**src/rtl/modulo_accumulate_reduce_pkg.sv**
```systemverilog
// rtl/modulo_accumulate_reduce_pkg.sv - shared types and width helpers for residue accumulation
package modulo_accumulate_reduce_pkg;

    typedef enum logic {
        ST_ACC  = 1'b0,
        ST_HOLD = 1'b1
    } mar_state_t;

    // Width needed to hold a term count from 0 up to and including maxterms.
    function automatic int count_width(input int maxterms);
        return $clog2(maxterms + 1);
    endfunction

endpackage

```
**src/rtl/modulo_accumulate_reduce_modadd_csub.sv**
```systemverilog
// rtl/modulo_accumulate_reduce_modadd_csub.sv - one-step modular add with single conditional subtract
module modadd_csub #(
    parameter int MODULUS     = 1021,
    parameter int MODBITWIDTH = 10
) (
    input  logic [MODBITWIDTH-1:0] a,
    input  logic [MODBITWIDTH-1:0] b,
    output logic [MODBITWIDTH-1:0] sum
);

    localparam logic [MODBITWIDTH:0] MOD_EXT = (MODBITWIDTH+1)'(MODULUS);

    logic [MODBITWIDTH:0] s;
    logic                 ge;

    // Full-width add, then subtract the modulus once when the sum reaches it.
    always_comb begin
        s   = {1'b0, a} + {1'b0, b};
        ge  = (s >= MOD_EXT);
        sum = MODBITWIDTH'(ge ? (s - MOD_EXT) : s);
    end

endmodule

```
**src/rtl/modulo_accumulate_reduce.sv**
```systemverilog
// rtl/modulo_accumulate_reduce.sv - accumulates residue terms mod MODULUS and presents group results
module modulo_accumulate_reduce
    import modulo_accumulate_reduce_pkg::*;
#(
    parameter int MODULUS     = 1021,
    parameter int MODBITWIDTH = 10,
    parameter int MAXTERMS    = 64,
    localparam int COUNTW     = count_width(MAXTERMS)
) (
    input  logic                   clk,
    input  logic                   reset_n,
    input  logic                   in_valid,
    output logic                   in_ready,
    input  logic [MODBITWIDTH-1:0] in_term,
    input  logic                   in_last,
    output logic                   out_valid,
    input  logic                   out_ready,
    output logic [MODBITWIDTH-1:0] out_value,
    output logic [COUNTW-1:0]      out_count,
    output logic                   out_err
);

    localparam logic [MODBITWIDTH-1:0] MOD_W = MODBITWIDTH'(MODULUS);
    localparam logic [COUNTW-1:0]      MAX_C = COUNTW'(MAXTERMS);

    mar_state_t state, state_next;

    logic [MODBITWIDTH-1:0] acc;
    logic [MODBITWIDTH-1:0] acc_next;
    logic [COUNTW-1:0]      count;
    logic [COUNTW-1:0]      count_inc;
    logic                   err;
    logic                   term_fire;
    logic                   out_fire;
    logic                   range_bad;
    logic                   count_full;
    logic                   viol;

    modadd_csub #(
        .MODULUS     (MODULUS),
        .MODBITWIDTH (MODBITWIDTH)
    ) u_modadd (
        .a   (acc),
        .b   (in_term),
        .sum (acc_next)
    );

    // Handshake flags decoded from registered state only, so out_ready never reaches in_ready.
    always_comb begin
        state_next = state;
        in_ready   = 1'b0;
        out_valid  = 1'b0;
        case (state)
            ST_ACC: begin
                in_ready = 1'b1;
                if (in_valid && in_last) begin
                    state_next = ST_HOLD;
                end
            end
            ST_HOLD: begin
                out_valid = 1'b1;
                if (out_ready) begin
                    state_next = ST_ACC;
                end
            end
            default: state_next = ST_ACC;
        endcase
    end

    // Per-term violation detection and saturating count.
    always_comb begin
        term_fire  = in_valid & in_ready;
        out_fire   = out_valid & out_ready;
        range_bad  = (in_term >= MOD_W);
        count_full = (count == MAX_C);
        viol       = range_bad | count_full;
        count_inc  = count_full ? count : count + COUNTW'(1);
    end

    // FSM state register.
    always_ff @(posedge clk or negedge reset_n) begin
        if (!reset_n) begin
            state <= ST_ACC;
        end else begin
            state <= state_next;
        end
    end

    // Group accumulator; cleared as the closing term hands its result to the output registers.
    always_ff @(posedge clk or negedge reset_n) begin
        if (!reset_n) begin
            acc   <= '0;
            count <= '0;
            err   <= 1'b0;
        end else if (term_fire) begin
            if (in_last) begin
                acc   <= '0;
                count <= '0;
                err   <= 1'b0;
            end else begin
                acc   <= acc_next;
                count <= count_inc;
                err   <= err | viol;
            end
        end
    end

    // Result registers, loaded only by the closing term and held until the next group closes.
    always_ff @(posedge clk or negedge reset_n) begin
        if (!reset_n) begin
            out_value <= '0;
            out_count <= '0;
            out_err   <= 1'b0;
        end else if (term_fire && in_last) begin
            out_value <= acc_next;
            out_count <= count_inc;
            out_err   <= err | viol;
        end
    end

    // Output transfer only changes state; the result registers simply stop being presented.
    logic unused_out_fire;
    assign unused_out_fire = out_fire;

endmodule

```
**config.mk**
```make
export PLATFORM = ihp-sg13g2
export DESIGN_NAME = modulo_accumulate_reduce
export DESIGN_NICKNAME = d
export VERILOG_FILES = /design/src/rtl/modulo_accumulate_reduce_pkg.sv /design/src/rtl/modulo_accumulate_reduce_modadd_csub.sv /design/src/rtl/modulo_accumulate_reduce.sv
export SDC_FILE = /design/constraint.sdc
export NUM_CORES = 1
export LEC_CHECK = 0
export BUFFER_PORTS_ARGS = -buffer_cell sg13g2_buf_1
export CAP_MARGIN = 0
export CORE_MARGIN = 20
export CORE_UTILIZATION = 51
export CTS_CLUSTER_DIAMETER = 120
export DETAILED_ROUTE_END_ITERATION = 8
export PLACE_DENSITY = 0.72
export SYNTH_ARGS = -nofsm -noshare
export SYNTH_HDL_FRONTEND = slang
export SYNTH_SLANG_ARGS = --single-unit
export TNS_END_PERCENT = 50
```
**constraint.sdc**
```tcl
create_clock -name clk -period 6.9 [get_ports clk]
set_clock_uncertainty 0.15 [all_clocks]
set_input_delay 0.69 -clock clk [delete_from_list [all_inputs] [get_ports clk]]
set_output_delay 0.69 -clock clk [all_outputs]
set_load 0.1 [all_outputs]
```
==> impl_metrics.csv, run 1 <==
group,metric,value,unit
pwr,power_density,181,nW/um2
pwr,peakVddDrop,1.43,mV
cells_and_area,num_antenna_cells,0,
floorplanning,dieArea,19000,um2
worst_setup_path,critical_path_class,"in -> reg",
global_routing,grt_usage,0.0642,
clock_network,cts-buffers-inserted,9,
logic_synthesis,synthDominantCellAreaShare,0.371,
worst_setup_path,crit_path_end_kind,"register",
worst_setup_path,regToRegEndpoint,"acc[2]",
timing,setup_viol,0,
worst_setup_path,cp_max_fo,8,
worst_setup_path,startpoint_type,"input port",
route,drcViolationCount,0,
cells_and_area,seq_area,1810,um2
timing,finalCritPeriodShare,0.453,
logic_synthesis,syn_inst,348,
route,finalWirelength,8780,um
logic_synthesis,synth_common_cells,"o21ai_1 (54), nand2_1 (51), dfrbpq_1 (37)",
route,via_per_inst,6.26,
route,vias,2485,
floorplanning,initial_core_util,0.530,
clock_network,insertion_delay,220,ps
route,drtPass1Iterations,4,
global_routing,grt_antenna_before_repair,0,
pwr,power_leakage,0.266,uW
floorplanning,die_y,138,um
route,first_iter_violations,102,
timing,slew_headroom,0.831,
timing,min_period,3120,ps
logic_synthesis,synth_fp_nets,363,
cells_and_area,area.growth.synth_to_final,6.61,%
cells_and_area,layout-drive-gt1-share,0.0504,
place,dp_slack,3590,ps
cells_and_area,multi_input_area,2760,um2
timing,setup_tns,0,ps
clock_network,clk_pin_slew,40,ps
route,routed-wl-metal4,250,um
logic_synthesis,ys_seq_elements,37,
logic_synthesis,netlist_area,4880,um2
route,top_layer,"Metal4",
logic_synthesis,synth_most_common_cell,"o21ai_1",
worst_setup_path,startpoint,"in_term[2]",
pwr,power,944,uW
clock_network,cts_max_level,3,
timing,hold_viol,0,
clock_network,post-cts-setup-buffer-count,0,
cells_and_area,fillers,546,
logic_synthesis,synth-main-ff-cell,"dfrbpq_1",
floorplanning,die_width,138,um
worst_setup_path,cp.arrival,3080,ps
timing,fin_ws,3780,ps
route,wl_per_cell,22.1,um
timing,worst_pin_slew,424,ps
floorplanning,ioPinCount,35,
global_routing,grt_pass1_wl,14300,um
clock_network,cts_resized,0,
worst_setup_path,cp.required,6860,ps
place,dp_hpwl,7090,um
global_routing,grt_pass1_vias,2462,
route,drtAntennaViolNets,0,
logic_synthesis,yosys-top-cells-area,"dfrbpq_1 (37%), o21ai_1 (10%), nand2_1 (7.6%), xnor2_1 (5.6%), nor2_1 (4.3%)",
logic_synthesis,avgSynthCellArea,14.0,um2
floorplanning,n_tap_cell,0,
logic_synthesis,synth_top_area_cell,"dfrbpq_1",
cells_and_area,layout.nets,411,
global_routing,grt_max_degree,9,
clock_network,cts_tree,"built",
logic_synthesis,synth-seq-area-share,0.371,
place,io_buffers,34,
global_routing,overflow,0,
logic_synthesis,ys_warn_count,1,
job,max_cap_viol_count,0,
clock_network,cts.sink_count,37,
cells_and_area,final_core_util,0.565,
worst_setup_path,crit_end,"acc[2]",
min_path,hp-class,"reg -> reg",
route,wl_metal2,4500,um
worst_setup_path,worstRegToRegCells,14,
place,finalWeightedCongestion,0.528,
clock_network,cts_hold_buf,0,
worst_setup_path,r2r-start,"acc[2]",
worst_setup_path,rrSetupSlack,4120,ps
timing,max_freq,320,MHz
timing,fanout_violations,0,
logic_synthesis,ys_types,37,
clock_network,clk_path_buf_depth,2,
timing,grt_setup_unrepaired,"false",
floorplanning,num_rows,25,
timing,slew_violations,0,
timing,hold_ws,132,ps
clock_network,cts_root_buffer,"buf_4",
floorplanning,core_area,9210,um2
route,wl_metal3,4030,um
status,status,"finished clean",
==> worst min-delay path by stage <==
stage | cells after the start | to | slack (ps) | from
global route | 2 | out_value[1] | 150 | out_value[1]
floorplan | 2 | err | 110 | err
detailed placement | 2 | out_count[5] | 120 | out_count[5]
global placement | 2 | out_value[5] | 120 | out_value[5]
finish | 2 | out_err | 130 | out_err
CTS | 2 | out_value[7] | 140 | out_value[7]
==> metal layers <==
layer | vias up | track usage
Metal1 | 1318 | -
Metal2 | 1121 | 0.160
Metal3 | 46 | 0.104
Metal4 | 0 | 0
Metal5 | - | 0
==> placed cells by master, fill, tap and decap left out, drive strengths merged <==
cell type	instances
a22oi	3
nor2	32
nand2	52
and4	1
dfrbpq	37
a221oi	7
nand3	13
xnor2	19
inv	19
nor4	5
buf	64
nand3b	1
and2	8
nand4	4
xor2	13
or4	2
nor3	10
and3	1
or3	1
a21o	7
mux2	7
a21oi	22
nor2b	4
or2	8
o21ai	54
nand2b	3
==> sequential cells by signal, summed over array words and instances, names as in the netlist <==
register / cells
acc: 10
state: 1
out_value: 10
out_err: 1
count: 7
out_count: 7
err: 1
==> cell type report <==
class / count / share of cell area
clock buffer: 9 / 0.0251
clock inverter: 3 / 0.00314
inverter: 16 / 0.0171
multi-input combinational: 277 / 0.530
sequential: 37 / 0.348
timing repair buffer: 55 / 0.0767
==> through the flow <==
step / cells / area (um2)
final: 397 / 5210
after global routing: 397 / 5210
after CTS: 397 / 5210
after detailed placement: 385 / 5060
after global placement: 385 / 5060
after floorplan: 348 / 4880
==> critical path: stages <==
cell and delay (ps):
buf_1 160, nor2_2 120, nor3_2 50, a21o_1 120, a221oi_1 300, mux2_2 280, a221oi_1 170, a221oi_1 70
o21ai_1 220, buf_1 230, mux2_1 200, or2_1 130, xor2_1 110, o21ai_1 100, a21o_1 120
==> power breakdown <==
part / total (uW) / internal (uW) / switching (uW)
Clock: 96.3 / 49.0 / 47.1
Combinational: 425 / 131 / 294
Sequential: 423 / 376 / 46.9
Total: 944 / 556 / 388
==> kinds of logic after synthesis <==
kind of cell,after synthesis,share of synthesized area
AO/OA/AOI/OAI,93,0.188
XOR/XNOR,32,0.0951
buffers and inverters,34,0.0639
multiplexers,7,0.0264
AND/OR/NAND/NOR,145,0.255
flip-flops,37,0.371
(Power assumes the default switching activity.)
==> inputs of run 2 (changes only) <==
--- a/config.mk
+++ b/config.mk
@@ -5,13 +5,14 @@
 export SDC_FILE = /design/constraint.sdc
 export NUM_CORES = 1
 export LEC_CHECK = 0
+export ABC_AREA = 1
 export BUFFER_PORTS_ARGS = -buffer_cell sg13g2_buf_1
 export CAP_MARGIN = 0
 export CORE_MARGIN = 20
 export CORE_UTILIZATION = 51
 export CTS_CLUSTER_DIAMETER = 120
 export DETAILED_ROUTE_END_ITERATION = 8
-export PLACE_DENSITY = 0.72
+export PLACE_DENSITY = 0.74
 export SYNTH_ARGS = -nofsm -noshare
 export SYNTH_HDL_FRONTEND = slang
 export SYNTH_SLANG_ARGS = --single-unit
==> constraint.sdc (replaced) <==
create_clock -name clk -period 3.1 [get_ports clk]
set_clock_uncertainty 0.15 [all_clocks]
set_input_delay 0.31 -clock clk [delete_from_list [all_inputs] [get_ports clk]]
set_output_delay 0.31 -clock clk [all_outputs]
set_load 0.1 [all_outputs]
==> run 2 against run 1 <==
  * Register-to-register slack got worse by 3500 ps
  * Flip-flop and latch count did not move
  * Routed wire length down 28%
  * Critical path type is now reg -> reg
  * Highest routed layer unchanged
  * First-iteration DRC count is 39% lower
  * Combinational power up 79%
  * Sequential power increased by 110%
  * Cell count down 23%
  * Die area is 17% lower
  * Final area shrank 20%
==> impl_metrics.csv, run 2 <==
group,metric,value,unit
clock_network,cts_max_level,3,
logic_synthesis,avgSynthCellArea,14.9,um2
clock_network,clk_pin_slew,40,ps
floorplanning,core_area,6780,um2
floorplanning,n_tap_cell,0,
timing,worst_pin_slew,428,ps
place,dp_slack,477,ps
cells_and_area,final_core_util,0.616,
cells_and_area,final_cell_mix,"nand2_1 (92), buf_1 (47), dfrbpq_1 (37)",
worst_setup_path,crit_path_end_kind,"register",
clock_network,clk_path_buf_depth,2,
timing,hold_viol,0,
route,finalWirelength,6330,um
floorplanning,num_rows,21,
worst_setup_path,cp.arrival,2400,ps
route,routed-wl-metal4,97,um
pwr,peakVddDrop,9.05,mV
route,wl_metal2,3000,um
worst_setup_path,cp.required,3060,ps
cells_and_area,num_antenna_cells,0,
pwr,power,1870,uW
floorplanning,initial_core_util,0.552,
timing,fin_ws,662,ps
logic_synthesis,ys_types,23,
logic_synthesis,synth_common_cells,"nand2_1 (92), dfrbpq_1 (37), inv_1 (20)",
logic_synthesis,synth-main-ff-cell,"dfrbpq_1",
logic_synthesis,netlist_area,3740,um2
cells_and_area,layout-drive-gt1-share,0.0752,
clock_network,cts_hold_buf,0,
status,status,"finished clean",
timing,finalCritPeriodShare,0.786,
timing,max_freq,410,MHz
clock_network,cts-buffers-inserted,9,
job,max_cap_viol_count,0,
logic_synthesis,synth_fp_nets,267,
timing,fanout_violations,0,
floorplanning,dieArea,15800,um2
cells_and_area,final_common_cell,"nand2_1",
global_routing,grt_max_degree,9,
timing,grt_setup_unrepaired,"false",
route,vias,1687,
global_routing,grt_pass1_vias,1795,
logic_synthesis,synth_most_common_cell,"nand2_1",
route,drcViolationCount,0,
clock_network,cts_resized,0,
route,via_per_inst,5.51,
global_routing,overflow,0,
pwr,power_density,448,nW/um2
route,wl_metal3,3230,um
timing,min_period,2440,ps
place,dp_hpwl,5070,um
clock_network,cts_root_buffer,"buf_4",
logic_synthesis,syn_inst,252,
cells_and_area,reg_top3,"acc: 10 flops, out_value: 10 flops",
floorplanning,ioPinCount,35,
logic_synthesis,ys_warn_count,1,
cells_and_area,layout.nets,320,
route,first_iter_violations,62,
logic_synthesis,synth-seq-area-share,0.484,
cells_and_area,area.growth.synth_to_final,11.5,%
worst_setup_path,rrSetupSlack,660,ps
logic_synthesis,synthDominantCellAreaShare,0.484,
timing,setup_viol,0,
worst_setup_path,critical_path_class,"reg -> reg",
floorplanning,die_width,126,um
logic_synthesis,yosys-top-cells-area,"dfrbpq_1 (48%), nand2_1 (18%), xnor2_1 (4.7%), nand3_1 (4.6%), xor2_1 (3.5%)",
worst_setup_path,cp_max_fo,7,
pwr,power_leakage,0.174,uW
global_routing,grt_pass1_wl,10200,um
timing,slew_violations,0,
clock_network,cts.sink_count,37,
place,finalWeightedCongestion,0.506,
clock_network,insertion_delay,230,ps
clock_network,cts_tree,"built",
logic_synthesis,synth_top_area_cell,"dfrbpq_1",
clock_network,post-cts-setup-buffer-count,0,
route,drtAntennaViolNets,0,
timing,slew_headroom,0.829,
route,drtPass1Iterations,4,
global_routing,grt_antenna_before_repair,0,
worst_setup_path,startpoint_type,"register",
global_routing,grt_usage,0.0590,
timing,setup_tns,0,ps
place,io_buffers,34,
route,wl_per_cell,20.7,um
min_path,hp-class,"in -> reg",
floorplanning,die_y,126,um
logic_synthesis,ys_seq_elements,37,
[run 2: cell count changes in the layout (fill, tap and decap cells not counted), sizes merged, moves of 20 or more]
cell	before	now
nor2	32	9
nand2	52	99
o21ai	54	12
a21oi	22	2
[run 2: critical path, cell delays in order (launching register included)]
cell and delay (ps):
dfrbpq_1 200, nand2_1 90, o21ai_1 160, nand2_1 80, nand2_1 70, xnor2_1 110
nor2b_2 80, nor2b_1 140, nor2b_2 150, nor2b_1 150, nor2b_2 160, nor2b_2 160
nand2_2 70, nand2_2 80, buf_1 180, nand2_2 90, nand2_1 60, nand3_1 110
nand2_1 50
[run 2: layer usage]
metal	GRT usage	part of all wire	vias to the layer above
Metal5	0	0	-
Metal4	0	0.015	0
Metal1	-	-	930
Metal2	0.136	0.47	743
Metal3	0.103	0.51	14
[run 2: metrics by stage]
| step | instances | hold slack, ps | area (um2) |
|---|---|---|---|
| after CTS | 306 | 73.1 | 4180 |
| after floorplan | 252 | 126 | 3740 |
| after global placement | 294 | 132 | 4030 |
| after detailed placement | 294 | 133 | 4030 |
| after global routing | 306 | 69.0 | 4180 |
| final | 306 | 81.6 | 4180 |
[run 2: power by group]
part | internal, uW | switching, uW
Combinational | 211 | 548
Clock | 109 | 110
Sequential | 842 | 52.0
[run 2: area by class of cell]
class / instances / area, um2
fillers: 385 / 2610
multi-input cells: 190 / 1770
repair buffers: 47 / 341
clock inverters: 3 / 16.3
inverters: 20 / 109
clock buffers: 9 / 131
flip-flops and latches: 37 / 1810
[run 2: cell families (layout without fill, tap and decap cells)]
group	count (synthesis)	count (layout)	share of synthesized area
muxes	7	7	0.0339
buffers and inverters	25	79	0.0441
AOI/OAI and AO/OA	14	14	0.0339
DFF	37	37	0.484
xor gates and xnor gates	21	21	0.0814
and+or+nand+nor	148	148	0.323
[run 2: final timing paths]
kind | cells after the start | from | end
worst min-delay path | 2 | out_ready | state
worst min register to register | 2 | out_value[8] | out_value[8]
max in group asynchronous | 3 | reset_n | acc[1]
min in group asynchronous | 1 | reset_n | out_value[0]
worst max-delay path | 18 | acc[0] | acc[6]
worst max register to register | 18 | acc[0] | acc[6]
==> inputs of run 3 (changes only) <==
--- a/config.mk
+++ b/config.mk
@@ -12,7 +12,7 @@
 export CORE_UTILIZATION = 51
 export CTS_CLUSTER_DIAMETER = 120
 export DETAILED_ROUTE_END_ITERATION = 8
-export PLACE_DENSITY = 0.74
+export PLACE_DENSITY = 0.77
 export SYNTH_ARGS = -nofsm -noshare
 export SYNTH_HDL_FRONTEND = slang
 export SYNTH_SLANG_ARGS = --single-unit
==> constraint.sdc (replaced) <==
create_clock -name clk -period 2.05 [get_ports clk]
set_clock_uncertainty 0.15 [all_clocks]
set_input_delay 0.205 -clock clk [delete_from_list [all_inputs] [get_ports clk]]
set_output_delay 0.205 -clock clk [all_outputs]
set_load 0.1 [all_outputs]
==> run 3 against run 2 <==
  * Fmax up 18%
  * Sequential power up 52%
  * Highest routed layer is now Metal5
  * Worst setup slack got worse by 680 ps
  * The flow now finishes with violations (setup timing)
  * Largest cell class is now multi-input combinational cells
  * Flip-flop and latch count unchanged
  * Critical path type unchanged
  * Final area rose by 9.2%
  * Critical endpoint is now acc[9]
  * Global-route usage rose by 0.28 points
  * Cell count increased by 12%
==> impl_metrics.csv, run 3 (same netlist as run 2, synthesis figures left out) <==
group,metric,value,unit
place,finalWeightedCongestion,0.509,
route,wl_metal2,3440,um
timing,fin_ws,-17.6,ps
timing,finalCritPeriodShare,1.01,
cells_and_area,layout-drive-gt1-share,0.140,
global_routing,grt_max_degree,9,
global_routing,grt_pass1_wl,10700,um
worst_setup_path,r2r-start,"acc[1]",
floorplanning,ioPinCount,35,
cells_and_area,layout.nets,356,
clock_network,clk_path_buf_depth,2,
clock_network,insertion_delay,220,ps
worst_setup_path,cp.required,2000,ps
route,via_per_inst,5.30,
cells_and_area,final_common_cell,"buf_1",
place,io_buffers,34,
global_routing,grt_pass1_vias,1883,
worst_setup_path,cp.arrival,2020,ps
min_path,hold_path.startpoint,"in_last",
route,drtAntennaViolNets,0,
route,routed-wl-metal4,123,um
clock_network,cts_max_level,3,
timing,max_freq,484,MHz
route,top_layer,"Metal5",
route,finalWirelength,6760,um
global_routing,overflow,0,
floorplanning,core_area,6780,um2
route,drtPass1Iterations,4,
clock_network,clk_pin_slew,40,ps
clock_network,cts_root_buffer,"buf_4",
floorplanning,num_rows,21,
timing,setup_viol,1,
floorplanning,initial_core_util,0.552,
worst_setup_path,cp_max_fo,7,
worst_setup_path,startpoint,"acc[1]",
floorplanning,dieArea,15800,um2
status,status,"complete, but fails checks",
place,dp_slack,-123,ps
place,dp.cells,321,
worst_setup_path,critical_path_class,"reg -> reg",
pwr,power_density,674,nW/um2
timing,min_period,2070,ps
global_routing,grt_antenna_before_repair,0,
worst_setup_path,crit_path_end_kind,"register",
min_path,hp-class,"in -> reg",
route,first_iter_violations,89,
timing,fanout_violations,0,
cells_and_area,reg_top3,"acc: 10 flops, out_value: 10 flops",
cells_and_area,area.growth.synth_to_final,21.8,%
status,violations,"setup timing",
clock_network,cts.sink_count,37,
timing,worst_pin_slew,424,ps
global_routing,grt_usage,0.0618,
route,wl_metal3,3190,um
cells_and_area,fillers,332,
cells_and_area,fin_cells,342,
floorplanning,n_tap_cell,0,
worst_setup_path,startpoint_type,"register",
floorplanning,die_width,126,um
cells_and_area,final_cell_mix,"buf_1 (80), nand2_1 (73), dfrbpq_1 (35)",
route,drcViolationCount,0,
timing,grt_setup_unrepaired,"true",
cells_and_area,final_core_util,0.672,
timing,slew_violations,0,
route,wl_per_cell,19.8,um
clock_network,cts_tree,"built",
worst_setup_path,rrSetupSlack,-20,ps
route,vias,1812,
timing,hold_viol,0,
timing,slew_headroom,0.831,
place,dp_hpwl,5110,um
floorplanning,die_y,126,um
pwr,peakVddDrop,5.47,mV
pwr,power_leakage,0.164,uW
cells_and_area,num_antenna_cells,0,
job,max_cap_viol_count,0,
clock_network,cts-buffers-inserted,9,
[run 3: cell types whose count changed in the layout (fill, tap and decap cells not counted)]
cell,before,now
buf_1,47,80
buf_8,0,2
dfrbpq_1,37,35
dfrbpq_2,0,2
dlygate4sd3_1,0,1
nand2_1,92,73
nand2_2,7,26
nor2b_1,3,1
nor2b_2,4,6
[run 3: final cells by class]
class	count	area, um2	share of cell area
repair buffers	83	644	0.141
clock inverters	3	16.3	0.00358
flip-flops and latches	37	1820	0.398
clock buffers	9	131	0.0287
multi-input cells	190	1840	0.404
inverters	20	109	0.0239
[run 3: power by group]
part           switching (uW)  internal (uW)
Clock                     161            165
Sequential               79.7           1280
Combinational             915            478
[run 3: per-layer routing]
layer | vias up | track usage
Metal1 | 1008 | -
Metal2 | 783 | 0.149
Metal3 | 18 | 0.104
Metal4 | 3 | 0
Metal5 | - | 0
[run 3: worst paths after layout]
check                               end  depth (start not counted)
setup reg to reg                 acc[9]                         18
max in group asynchronous  out_count[2]                          3
setup / recovery                 acc[9]                         18
hold / removal                   acc[0]                          4
min in group asynchronous        acc[4]                          1
hold reg to reg            out_value[7]                          2
[run 3: stage by stage]
stage               instance area (um2)  total power (uW)  hold WS (ps)  setup TNS (ps)
floorplan                          3740              2330           126               0
global placement                   4240              2610           131            -649
detailed placement                 4240              2630           134           -1780
CTS                                4470              3000          77.5               0
global route                       4560              3250          68.3           -3290
finish                             4560              3080          84.0           -17.6
[run 3: worst max-delay path: stages, from the launching register on]
cell	delay (ps)
dfrbpq_2	200
nor2_2	60
nand2b_1	80
xor2_1	120
nor2b_1	70
nor2_2	70
nor2b_2	120
nor2b_2	120
nor2b_2	120
nor2b_2	120
nor2b_2	120
nor2b_2	130
nand2_2	60
nand2_2	60
buf_8	100
nand3_1	80
nand2_1	60
nand2_1	80
nand2_1	50
[run 3: repair_timing]
item                                    4_1_cts  5_1_grt
hold endpoints to repair                      1        0
resized for setup                             9       16
hold buffers                                  1        0
endpoints found under the setup margin       14       20
setup buffers                                 5        3
pin swaps                                     6       10
